--- src/rtl/armleocpu_store_unit.sv ---
// rtl/armleocpu_store_unit.sv - store-path sequencer: type/alignment check, lane alignment, byte strobes, one bus write per request
// Optional feature macro ARMLEOCPU_STORE_UNIT_SPLIT_EN issues misaligned half/word stores as two bus writes.
module armleocpu_store_unit (
    input  logic        clk,
    input  logic        rst_n,
    input  logic        req_valid,
    output logic        req_ready,
    input  logic [31:0] req_addr,
    input  logic [1:0]  req_type,
    input  logic [31:0] req_data,
    output logic        rsp_valid,
    output logic [1:0]  rsp_status,
    output logic        bus_wvalid,
    input  logic        bus_wready,
    output logic [31:0] bus_waddr,
    output logic [31:0] bus_wdata,
    output logic [3:0]  bus_wstrb,
    input  logic        bus_bvalid,
    input  logic [1:0]  bus_bresp,
    output logic        bus_bready
);
    localparam logic [1:0] TYPE_BYTE      = 2'b00;
    localparam logic [1:0] TYPE_HALF      = 2'b01;
    localparam logic [1:0] TYPE_WORD      = 2'b10;
    localparam logic [1:0] TYPE_UNKNOWN   = 2'b11;
    localparam logic [1:0] STATUS_OK      = 2'b00;
    localparam logic [1:0] STATUS_MISALIGN= 2'b01;
    localparam logic [1:0] STATUS_UNKNOWN = 2'b10;
    localparam logic [1:0] STATUS_BUSERR  = 2'b11;

    typedef enum logic [2:0] {
        IDLE  = 3'd0,
        WREQ  = 3'd1,
        WRESP = 3'd2,
        RSP   = 3'd3
`ifdef ARMLEOCPU_STORE_UNIT_SPLIT_EN
        ,
        WREQ2  = 3'd4,
        WRESP2 = 3'd5
`endif
    } state_t;

    state_t     state;
    logic [1:0] offset;
    logic [4:0] shiftBits;
    logic [3:0] typeMask;
    logic       misaligned;
    logic [31:0] wordAddr;
    logic [1:0] brespStatus;

`ifdef ARMLEOCPU_STORE_UNIT_SPLIT_EN
    logic [7:0]  laneMask;
    logic [63:0] laneData;
    logic        splitPending;
    logic [31:0] beat2Addr;
    logic [31:0] beat2Data;
    logic [3:0]  beat2Strb;
`else
    logic [3:0]  laneMask;
    logic [31:0] laneData;
`endif

    assign offset    = req_addr[1:0];
    assign shiftBits = {offset, 3'b000};
    assign wordAddr  = {req_addr[31:2], 2'b00};

    always_comb begin
        case (req_type)
            TYPE_BYTE: typeMask = 4'b0001;
            TYPE_HALF: typeMask = 4'b0011;
            default:   typeMask = 4'b1111;
        endcase
    end

    assign misaligned = ((req_type == TYPE_WORD) && (offset != 2'b00))
                     || ((req_type == TYPE_HALF) && offset[0]);

    assign brespStatus = (bus_bresp == 2'b00) ? STATUS_OK : STATUS_BUSERR;

`ifdef ARMLEOCPU_STORE_UNIT_SPLIT_EN
    // The upper half of the widened shift is exactly the spill-over into the next word.
    assign laneMask = {4'b0000, typeMask} << offset;
    assign laneData = {32'h0000_0000, req_data} << shiftBits;
`else
    assign laneMask = typeMask << offset;
    assign laneData = req_data << shiftBits;
`endif

    always_ff @(posedge clk) begin
        if (!rst_n) begin
            state      <= IDLE;
            req_ready  <= 1'b0;
            rsp_valid  <= 1'b0;
            rsp_status <= STATUS_OK;
            bus_wvalid <= 1'b0;
            bus_waddr  <= 32'h0;
            bus_wdata  <= 32'h0;
            bus_wstrb  <= 4'h0;
            bus_bready <= 1'b0;
`ifdef ARMLEOCPU_STORE_UNIT_SPLIT_EN
            splitPending <= 1'b0;
            beat2Addr    <= 32'h0;
            beat2Data    <= 32'h0;
            beat2Strb    <= 4'h0;
`endif
        end else begin
            case (state)
                IDLE: begin
                    if (req_ready && req_valid) begin
                        req_ready <= 1'b0;
                        if (req_type == TYPE_UNKNOWN) begin
                            state      <= RSP;
                            rsp_valid  <= 1'b1;
                            rsp_status <= STATUS_UNKNOWN;
`ifndef ARMLEOCPU_STORE_UNIT_SPLIT_EN
                        end else if (misaligned) begin
                            state      <= RSP;
                            rsp_valid  <= 1'b1;
                            rsp_status <= STATUS_MISALIGN;
`endif
                        end else begin
                            state      <= WREQ;
                            bus_wvalid <= 1'b1;
                            bus_waddr  <= wordAddr;
                            bus_wdata  <= laneData[31:0];
                            bus_wstrb  <= laneMask[3:0];
`ifdef ARMLEOCPU_STORE_UNIT_SPLIT_EN
                            splitPending <= misaligned;
                            beat2Addr    <= wordAddr + 32'd4;
                            beat2Data    <= laneData[63:32];
                            beat2Strb    <= laneMask[7:4];
`endif
                        end
                    end else begin
                        req_ready <= 1'b1;
                    end
                end
                WREQ: begin
                    if (bus_wready) begin
                        bus_wvalid <= 1'b0;
                        bus_bready <= 1'b1;
                        state      <= WRESP;
                    end
                end
                WRESP: begin
                    if (bus_bvalid) begin
                        bus_bready <= 1'b0;
`ifdef ARMLEOCPU_STORE_UNIT_SPLIT_EN
                        // A failed first beat ends the request without touching the next word.
                        if (splitPending && (bus_bresp == 2'b00)) begin
                            state      <= WREQ2;
                            bus_wvalid <= 1'b1;
                            bus_waddr  <= beat2Addr;
                            bus_wdata  <= beat2Data;
                            bus_wstrb  <= beat2Strb;
                        end else begin
                            state      <= RSP;
                            rsp_valid  <= 1'b1;
                            rsp_status <= brespStatus;
                        end
`else
                        state      <= RSP;
                        rsp_valid  <= 1'b1;
                        rsp_status <= brespStatus;
`endif
                    end
                end
`ifdef ARMLEOCPU_STORE_UNIT_SPLIT_EN
                WREQ2: begin
                    if (bus_wready) begin
                        bus_wvalid <= 1'b0;
                        bus_bready <= 1'b1;
                        state      <= WRESP2;
                    end
                end
                WRESP2: begin
                    if (bus_bvalid) begin
                        bus_bready <= 1'b0;
                        state      <= RSP;
                        rsp_valid  <= 1'b1;
                        rsp_status <= brespStatus;
                    end
                end
`endif
                RSP: begin
                    rsp_valid <= 1'b0;
                    req_ready <= 1'b1;
                    state     <= IDLE;
                end
                default: begin
                    state      <= IDLE;
                    req_ready  <= 1'b0;
                    rsp_valid  <= 1'b0;
                    bus_wvalid <= 1'b0;
                    bus_bready <= 1'b0;
                end
            endcase
        end
    end
endmodule

--- config.mk ---
export PLATFORM = asap7
export DESIGN_NAME = armleocpu_store_unit
export DESIGN_NICKNAME = d
export VERILOG_FILES = /design/src/rtl/armleocpu_store_unit.sv
export SDC_FILE = /design/constraint.sdc
export NUM_CORES = 1
export LEC_CHECK = 0
export BUFFER_PORTS_ARGS = -buffer_cell BUFx2_ASAP7_75t_R
export CAP_MARGIN = 20
export CORE_ASPECT_RATIO = 1.5
export CORE_MARGIN = 1
export CORE_UTILIZATION = 52
export CORNER = BC
export DETAILED_ROUTE_END_ITERATION = 10
export PLACE_DENSITY = 0.82
export SYNTH_ARGS = -nofsm -noshare
export SYNTH_HDL_FRONTEND = slang
export SYNTH_SLANG_ARGS = --single-unit
--- constraint.sdc ---
# times in ps, capacitances in fF
create_clock -name clk -period 200 [get_ports clk]
set_input_delay 10 -clock clk [delete_from_list [all_inputs] [get_ports clk]]
set_output_delay 10 -clock clk [all_outputs]
set_load 2 [all_outputs]
==> results of run 1 <==
## worst paths after layout
| check | start | to | slack, ps | depth (start not counted) |
|---|---|---|---|---|
| setup / recovery | state[1] | bus_wdata[4] | 7 | 6 |
| hold / removal | req_data[0] | bus_wdata[0] | 2 | 4 |
| setup reg to reg | state[1] | bus_wdata[4] | 7 | 6 |
| hold reg to reg | bus_wdata[24] | bus_wdata[24] | 40 | 1 |
## metal layers
layer / vias to the layer above / GRT usage [%] / part of all wire [%]
M1: 1995 / - / -
M6: 0 / 0 / 0
M5: 0 / 4.02 / 4.5
M7: - / 0 / 0
M4: 91 / 3.96 / 9.7
M2: 2646 / 20.8 / 32
M3: 354 / 24.4 / 53
## state kept, by name, indices dropped and copies added, names as in the netlist
name / count
state: 2
bus_bready: 1
bus_wstrb: 4
req_ready: 1
rsp_valid: 1
rsp_status: 2
bus_waddr: 30
bus_wdata: 32
bus_wvalid: 1
## power by group
group	internal, W	switching, W
clock	0.000316	0.000218
combinational	0.000197	0.000207
sequential	0.000622	0.0000179
## kinds of logic after synthesis
kind of cell | count (synthesis) | share of synthesized area [%]
DFF | 74 | 38.0
AOI/OAI and AO/OA | 164 | 33.2
buffers and inverters | 126 | 12.2
and+or+nand+nor | 101 | 16.5
other | 1 | 0.0770
## final cells by class
cell class / instances / area share [%]
Clock buffer: 13 / 2.99
Clock inverter: 3 / 0.328
Inverter: 85 / 4.96
Multi-Input combinational cell: 265 / 37.4
Sequential cell: 74 / 28.6
Tap cell: 94 / 3.63
Tie cell: 2 / 0.116
Timing Repair Buffer: 223 / 22.0
## metrics by stage
stage,cell area (um2),setup slack [ps],hold WS (ps),cells
global route,75.6,0.925,0.231,759
CTS,75.4,7.57,0.111,757
detailed placement,68.3,11.3,33.1,678
floorplan,56.9,19.7,17.8,467
global placement,68.3,14.5,32.7,678
finish,75.6,6.62,1.66,759
## critical path, stage by stage, from the launching register on
cell and delay (ps):
DFFHQNx1 56, NAND2x1 26, OR3x1 21, BUFx3 31, OA21x2 23, OA21x2 15
BUFx2 12
## synth_stat cells
cell | n | share of area, %
BUFx2 | 34 | 4.4
DFFHQNx1 | 74 | 38
AND4x1 | 18 | 3.2
AND2x2 | 19 | 2.9
BUFx3 | 5 | 0.77
AOI211x1 | 14 | 4.3
AO21x1 | 32 | 4.9
TIELOx1 | 1 | 0.077
OAI22x1 | 1 | 0.26
INVx2 | 2 | 0.21
OR3x1 | 37 | 5.7
AO22x1 | 8 | 1.8
OA21x2 | 42 | 7.5
NAND2x2 | 1 | 0.26
AO21x2 | 1 | 0.18
INVx1 | 83 | 6.4
OR4x1 | 2 | 0.36
AND3x1 | 2 | 0.31
OR2x2 | 1 | 0.15
BUFx6f | 2 | 0.51
AO211x2 | 1 | 0.41
AOI21x1 | 3 | 0.62
AND5x1 | 2 | 0.41
OR3x2 | 1 | 0.18
OA31x2 | 2 | 0.77
NAND2x1 | 15 | 2.3
OAI21x1 | 1 | 0.21
NOR2x1 | 1 | 0.15
OA22x2 | 1 | 0.26
AND2x4 | 2 | 0.51
OA211x2 | 58 | 12
==> impl_metrics.ini, run 1 <==
[status]
status = completed

[synthesis]
postSynthCellCount = 466
synthDistinctLibCells = 31
syn-mean-instance-area_um2 = 0.122
yosys_register_bits = 74
seq_area_frac_synth_pct = 38.0
yosysWarningCount = 1
mappedNetlistArea_um2 = 56.8

[floorplan]
floorplan.initialDensity_pct = 52.8
die_area_um2 = 156
chip_width_um = 10.5
chipHeight_um = 14.8
design.core.area_um2 = 108
num_rows = 47
i_o_pins = 147

[timing]
maxSlewHeadroom_pct = 70.3
timing_max_transition_violations_final = 0
slew_of_the_pin_with_the_lowest_slew_margin_ps = 95.0
setup_tns_ps = 0
timing.final.crit_period_ps = 193
layout_worst_path_cycle_share_pct = 96.7
timing.final.setup_violations = 0
grt_setup_unrepaired = no
clock.fmax_mhz = 5170
timing.clock.skew_ps = 3.55
final-hold-violation-count = 0

[route]
via_count = 5086
wl_per_cell_um = 1.88
routedLengthm2_um = 464
route.m3.wl_um = 759
drt_wl_total_um = 1430
m4WireLength_um = 139
avgViaCountPerCell = 6.70
drtAntennaViolNets = 0
drt_first_iter_violations = 177
detail_route.drc_violations = 0
drt_pre_antenna_iters = 4

[placement]
placement.io_buffers = 144
post-dp-hpwl_um = 1030
gp_congestion = 0.544

[clock_network]
cts_setup_buffers = 0
postCtsResizedCells = 0
post_cts_hold_buffer_count = 63
worst_case_clock_buffer_depth = 2
tritoncts_num_sinks = 74
cts.root.buffer_cell = BUFx4
worstSkewPairLatency_ps = 48
clkTransAtPathRegs_ps = 19
htree_num_levels = 3
cts_tree = done
numCtsBuffers = 9

[final_layout]
fraction_of_final_layout_cells_with_drive_strength_greater_than_1_pct = 55.6
num_antenna_cells = 0
area.sequential_um2 = 21.6
commonest_non_fill_non_tap_cell_in_the_layout = BUFx2
synthToLayoutAreaGrowth_pct = 32.9
nNetsFinal = 733
final_util_pct = 70.2
filler_cell_count = 528
multi_input_comb_area_um2 = 28.3
layout_common_cells = BUFx2 (209), INVx1 (83), DFFHQNx1 (74)

[grt]
grt_pass1_wl_um = 2200
maximum_number_of_pins_on_one_net_before_global_route_repair = 53
grt_pass1_vias = 4794
grt_overflow = 0
global_route.usage.total_pct = 11.0

[worst_setup_path]
critPathMaxFanout = 25
startpoint_type = flip-flop
required_ps = 240
timing_worst_setup_path_type = reg2reg
critical_path_arrival_ps = 233
critPathCaptureType = flip-flop

[power]
static-leakage-power_nw = 48.4
power_density_nw_per_um2 = 20900
max-vdd-ir-drop_mv = 8.57
total_chip_power_w = 0.00158

[job]
timing.max_cap.violations = 0

[worst_hold_path]
timing.hold.worst.class = in2reg
Power figures use the tool's default switching activity.
==> run 2: changes to the inputs <==
Settings changed: CORE_UTILIZATION 52 to 32, PLACE_DENSITY 0.82 to unset.
==> run 2 against run 1 <==
  * Cell area increased by 0.62%
  * Register-to-register slack improved by 6 ps
  * Die area increased by 51%
  * Global-route usage decreased by 3.2 points
  * Wire length increased by 5.8%
  * Via count decreased by 1.0%
  * Final cell count increased by 4.1%
  * Sequential power about the same
  * Clock skew decreased by 0.63 ps
==> impl_metrics.ini, run 2 (synthesized netlist as in run 1, its figures left out) <==
[timing]
timing.final.ws_setup_ps = 12.4
timing_max_transition_violations_final = 0
timing.final.crit_period_ps = 188
fin_worst_hold_slack_ps = 2.12
clock.fmax_mhz = 5330
layout_worst_path_cycle_share_pct = 93.8
slew_of_the_pin_with_the_lowest_slew_margin_ps = 98.7
setup_tns_ps = 0
final-hold-violation-count = 0
timing.clock.skew_ps = 2.92
grt_setup_unrepaired = no
timing.final.setup_violations = 0
maxSlewHeadroom_pct = 69.2

[worst_setup_path]
critPathCaptureType = flip-flop
startpoint_type = flip-flop
cp_common_cell = AND4x1
critical_path_arrival_ps = 228
critical-path-slowest-cell = DFFHQNx1
timing.critical_path.slowest_cell_delay_ps = 54
worst-r2r-setup-slack_ps = 12
critical_path.cell_chain = AND4x1 -> BUFx3 -> AND4x1 -> OA21x2 -> BUFx2
required_ps = 240
timing_worst_setup_path_type = reg2reg
critPathMaxFanout = 16
worst_r2r_path_depth = 5
crit-reg2reg-launch = state[1]
rr_endpoint = bus_wdata[3]

[worst_hold_path]
hold_path.startpoint = bus_wready
worst_hold_path.num_cells = 4
whs_endpoint = state[1]
timing.hold.worst.class = in2reg

[grt]
grt_pass1_vias = 4924
grt_util_m3_pct = 16.6
globalRoutem4Util_pct = 2.27
global_route.usage.total_pct = 7.82
gr-usage-m2_pct = 16.0
busiest_layer_in_global_routing = M3
grt_overflow = 0
grt_pass1_wl_um = 2390
maximum_number_of_pins_on_one_net_before_global_route_repair = 42

[power]
static-leakage-power_nw = 47.8
power_density_nw_per_um2 = 19000
max-vdd-ir-drop_mv = 6.33

[final_layout]
synthToLayoutAreaGrowth_pct = 33.8
reg_top3 = bus_wdata: 32 flops, bus_waddr: 30 flops, bus_wstrb: 4 flops
instances_no_fill = 790
layout_common_cells = BUFx2 (212), INVx1 (83), DFFHQNx1 (74)
fraction_of_final_layout_cells_with_drive_strength_greater_than_1_pct = 56.0
registers.top_by_ff_count = bus_wdata
num_antenna_cells = 0
commonest_non_fill_non_tap_cell_in_the_layout = BUFx2
nNetsFinal = 738
final_area_um2 = 76.0
largest_register_ffs = 32
filler_cell_count = 909

[floorplan]
chipHeight_um = 18.3
chip_width_um = 12.9
design.core.area_um2 = 176
die_area_um2 = 236
floorplan.initialDensity_pct = 32.3
i_o_pins = 147
num_rows = 60

[route]
drt_wl_total_um = 1510
drt_first_iter_violations = 65
avgViaCountPerCell = 6.37
drt_pre_antenna_iters = 4
drtAntennaViolNets = 0
via_count = 5035
wl_per_cell_um = 1.91
detail_route.drc_violations = 0

[placement]
placedInstanceArea_um2 = 69.1
placement.io_buffers = 144
dpl_worst_slack_ps = 12.4
post-dp-hpwl_um = 1140
dp_cells = 706
gp_congestion = 0.538

[clock_network]
htree_num_levels = 3
tritoncts_num_sinks = 74
postCtsResizedCells = 0
cts_setup_buffers = 0
cts.root.buffer_cell = BUFx4
clkTransAtPathRegs_ps = 20
post_cts_hold_buffer_count = 68
numCtsBuffers = 9
worstSkewPairLatency_ps = 48
worst_case_clock_buffer_depth = 2
cts_tree = done

[status]
status = completed

[job]
timing.max_cap.violations = 0
[run 2: cell types whose count changed in the layout (fill, tap and decap cells not counted), sizes merged]
cell | before | now
CKINVDC | 0 | 1
BUF | 236 | 238
INV | 88 | 90
[run 2: routing by layer]
layer	share of wire (%)	wire, um
M2	37	556
M3	51	769
M4	7.3	111
M5	4.8	73
M6	0	0
M7	0	0
[run 2: metrics by stage]
step                power (W)  util (%)
finish                0.00144      43.2
global route          0.00149      43.2
CTS                   0.00145      43.2
detailed placement    0.00104      39.3
global placement      0.00104      39.3
floorplan            0.000935         -
[run 2: power breakdown]
part | internal, W | total [W] | switching (W)
Clock | 0.000164 | 0.000398 | 0.000234
Sequential | 0.000622 | 0.000638 | 0.0000162
Combinational | 0.000198 | 0.000406 | 0.000208
Total | 0.000984 | 0.00144 | 0.000458
[run 2: worst max-delay path by stage]
stage	startpoint	to	cells after the start
floorplan	state[0]	bus_wstrb[3]	5
global placement	state[1]	bus_waddr[23]	5
detailed placement	state[1]	bus_waddr[24]	5
CTS	state[1]	bus_wdata[3]	5
global route	state[1]	bus_waddr[24]	5
finish	state[1]	bus_wdata[3]	5
[run 2: final cells by class]
class	count	area, um2	area share (%)
multi-input cells	265	28.3	37.2
flip-flops and latches	74	21.6	28.4
repair buffers	228	16.9	22.2
inverters	85	3.75	4.93
well taps	120	3.50	4.60
clock buffers	10	1.15	1.52
clock inverters	6	0.787	1.04
tie cells	2	0.0875	0.115
[run 2: worst max-delay path: cells and delay by family (launching register included)]
kind,cells,cell delay (ps)
AO/OA/AOI/OAI,1,17
buffers and inverters,2,40
flip-flops,1,54
AND/OR/NAND/NOR,2,66
==> run 3: changes to the inputs <==
==> constraint.sdc (replaced) <==
# times in ps, capacitances in fF
create_clock -name clk -period 200 [get_ports clk]
set_input_delay 40 -clock clk [delete_from_list [all_inputs] [get_ports clk]]
set_output_delay 40 -clock clk [all_outputs]
set_load 2 [all_outputs]
==> run 3 against run 2 <==
  * Maximum frequency rose by 8.2%
  * Via count fell by 4.7%
  * Clock skew rose by 0.39 ps
  * Clock-buffer cell count rose by 3
  * Cell area fell by 5.6%
  * Worst setup slack improved by 14 ps
  * Clock power fell by 3%
  * Utilization fell by 2.4 points
  * Non-clock buffer count fell by 62
  * Wire length fell by 3.4%
  * Sequential power barely moved
  * Total power fell by 1.9%
==> impl_metrics.ini, run 3 (synthesized netlist as in run 1, its figures left out) <==
[status]
status = completed

[worst_setup_path]
critPathCaptureType = flip-flop
crit-reg2reg-launch = state[1]
path_delay_family = simple AND/OR/NAND/NOR gates
critical_path.cell_chain = NAND2x1 -> OR3x1 -> BUFx6f -> OR4x1 -> OA211x2
critical_path_arrival_ps = 220
worst_r2r_path_depth = 5
rr_endpoint = bus_wstrb[3]
timing.critical_path.slowest_cell_delay_ps = 48
timing_worst_setup_path_type = reg2reg
worst-r2r-setup-slack_ps = 27
critical-path-slowest-cell = DFFHQNx1
critPathBufInv = 1
critPathMaxFanout = 25
startpoint_type = flip-flop
required_ps = 247

[final_layout]
registers.top_by_ff_count = bus_wdata
synthToLayoutAreaGrowth_pct = 26.3
final_util_pct = 40.8
nNetsFinal = 676
layout_common_cells = BUFx2 (145), INVx1 (83), DFFHQNx1 (74)
num_antenna_cells = 0
commonest_non_fill_non_tap_cell_in_the_layout = BUFx2
fraction_of_final_layout_cells_with_drive_strength_greater_than_1_pct = 51.5
largest_register_ffs = 32
reg_top3 = bus_wdata: 32 flops, bus_waddr: 30 flops, bus_wstrb: 4 flops

[clock_network]
htree_num_levels = 3
tritoncts_num_sinks = 74
clkTransAtPathRegs_ps = 19
postCtsResizedCells = 0
post_cts_hold_buffer_count = 0
worst_case_clock_buffer_depth = 2
cts_setup_buffers = 0
numCtsBuffers = 9
worstSkewPairLatency_ps = 47
cts.root.buffer_cell = BUFx4
cts_tree = done

[placement]
gp_congestion = 0.539
post-dp-hpwl_um = 1160
placement.io_buffers = 144

[floorplan]
i_o_pins = 147
die_area_um2 = 236
chipHeight_um = 18.3
num_rows = 60
design.core.area_um2 = 176
floorplan.initialDensity_pct = 32.3
chip_width_um = 12.9

[power]
power_spent_charging_and_discharging_nets_w = 0.000426
comb_power_share_pct = 27.6
clkPwrFrac_pct = 27.3
static-leakage-power_nw = 45.6
share_of_total_power_consumed_by_net_switching_pct = 30.1
total_chip_power_w = 0.00141
max-vdd-ir-drop_mv = 5.20
power.share.sequential_pct = 45.1
p_int_w = 0.000989
power_density_nw_per_um2 = 19700

[grt]
grt_pass1_wl_um = 2240
grt_overflow = 0
grt_pass1_vias = 4520
maximum_number_of_pins_on_one_net_before_global_route_repair = 36
global_route.usage.total_pct = 7.42

[timing]
clock.fmax_mhz = 5770
timing.final.setup_violations = 0
maxSlewHeadroom_pct = 69.8
setup_tns_ps = 0
timing.final.crit_period_ps = 173
timing_max_transition_violations_final = 0
slew_of_the_pin_with_the_lowest_slew_margin_ps = 96.7
final-hold-violation-count = 0
layout_worst_path_cycle_share_pct = 86.7
grt_setup_unrepaired = no
timing.clock.skew_ps = 3.31

[worst_hold_path]
hold_path.startpoint = bus_bvalid
whs_endpoint = bus_bready
worst_hold_path.num_cells = 3
timing.hold.worst.class = in2reg

[route]
wl_per_cell_um = 2.01
m4WireLength_um = 114
routedLengthm2_um = 522
drt_pre_antenna_iters = 4
drtAntennaViolNets = 0
avgViaCountPerCell = 6.59
drt_first_iter_violations = 118
via_count = 4796
detail_route.drc_violations = 0
route.m3.wl_um = 753
drt_wl_total_um = 1460

[job]
timing.max_cap.violations = 0
run 3: stage by stage:
stage	setup slack, ps	instances	hold slack [ps]	instance area, um2
2_1_floorplan	19.7	467	39.0	56.9
3_3_place_gp	11.3	712	40.6	70.1
3_5_place_dp	9.45	712	40.4	70.1
4_1_cts	28.3	728	10.9	71.8
5_1_grt	22.4	728	9.52	71.8
6_report	26.6	728	11.5	71.8
run 3: final cells by class:
| class | instances | area, um2 |
|---|---|---|
| inverters | 85 | 3.75 |
| well taps | 120 | 3.50 |
| multi-input cells | 265 | 28.3 |
| clock inverters | 3 | 0.248 |
| flip-flops and latches | 74 | 21.6 |
| repair buffers | 166 | 12.9 |
| fillers | 943 | 104 |
| clock buffers | 13 | 1.46 |
| tie cells | 2 | 0.0875 |
run 3: worst min-delay path: cells and delay by family:
family,cells,cell delay (ps)
buffers and inverters,1,11
AOI/OAI and AO/OA,2,21
run 3: routing by layer:
metal	vias to the layer above	part of all wire [%]	track usage [%]
M1	1881	-	-
M2	2543	36	14.7
M3	286	52	16.0
M4	86	7.8	2.26
M5	0	4.8	3.01
M6	0	0	0
M7	-	0	0
run 3: how the worst max path moves through the flow:
| stage | start | to | slack [ps] | cells after the start |
|---|---|---|---|---|
| global placement | req_type[0] | bus_waddr[4] | 11 | 6 |
| detailed placement | req_type[0] | bus_waddr[27] | 9 | 6 |
| finish | state[1] | bus_wstrb[3] | 27 | 5 |
| global route | state[1] | bus_wstrb[3] | 22 | 5 |
| floorplan | state[0] | bus_wstrb[3] | 20 | 5 |
| CTS | state[1] | bus_wstrb[3] | 28 | 5 |
run 3: power by group through the flow:
stage | combinational [W] | sequential, W | clock (W)
6_report | 0.000390 | 0.000638 | 0.000387
5_1_grt | 0.000408 | 0.000639 | 0.000406
4_1_cts | 0.000392 | 0.000638 | 0.000392
3_5_place_dp | 0.000391 | 0.000660 | 0
3_3_place_gp | 0.000389 | 0.000660 | 0
2_1_floorplan | 0.000275 | 0.000660 | 0
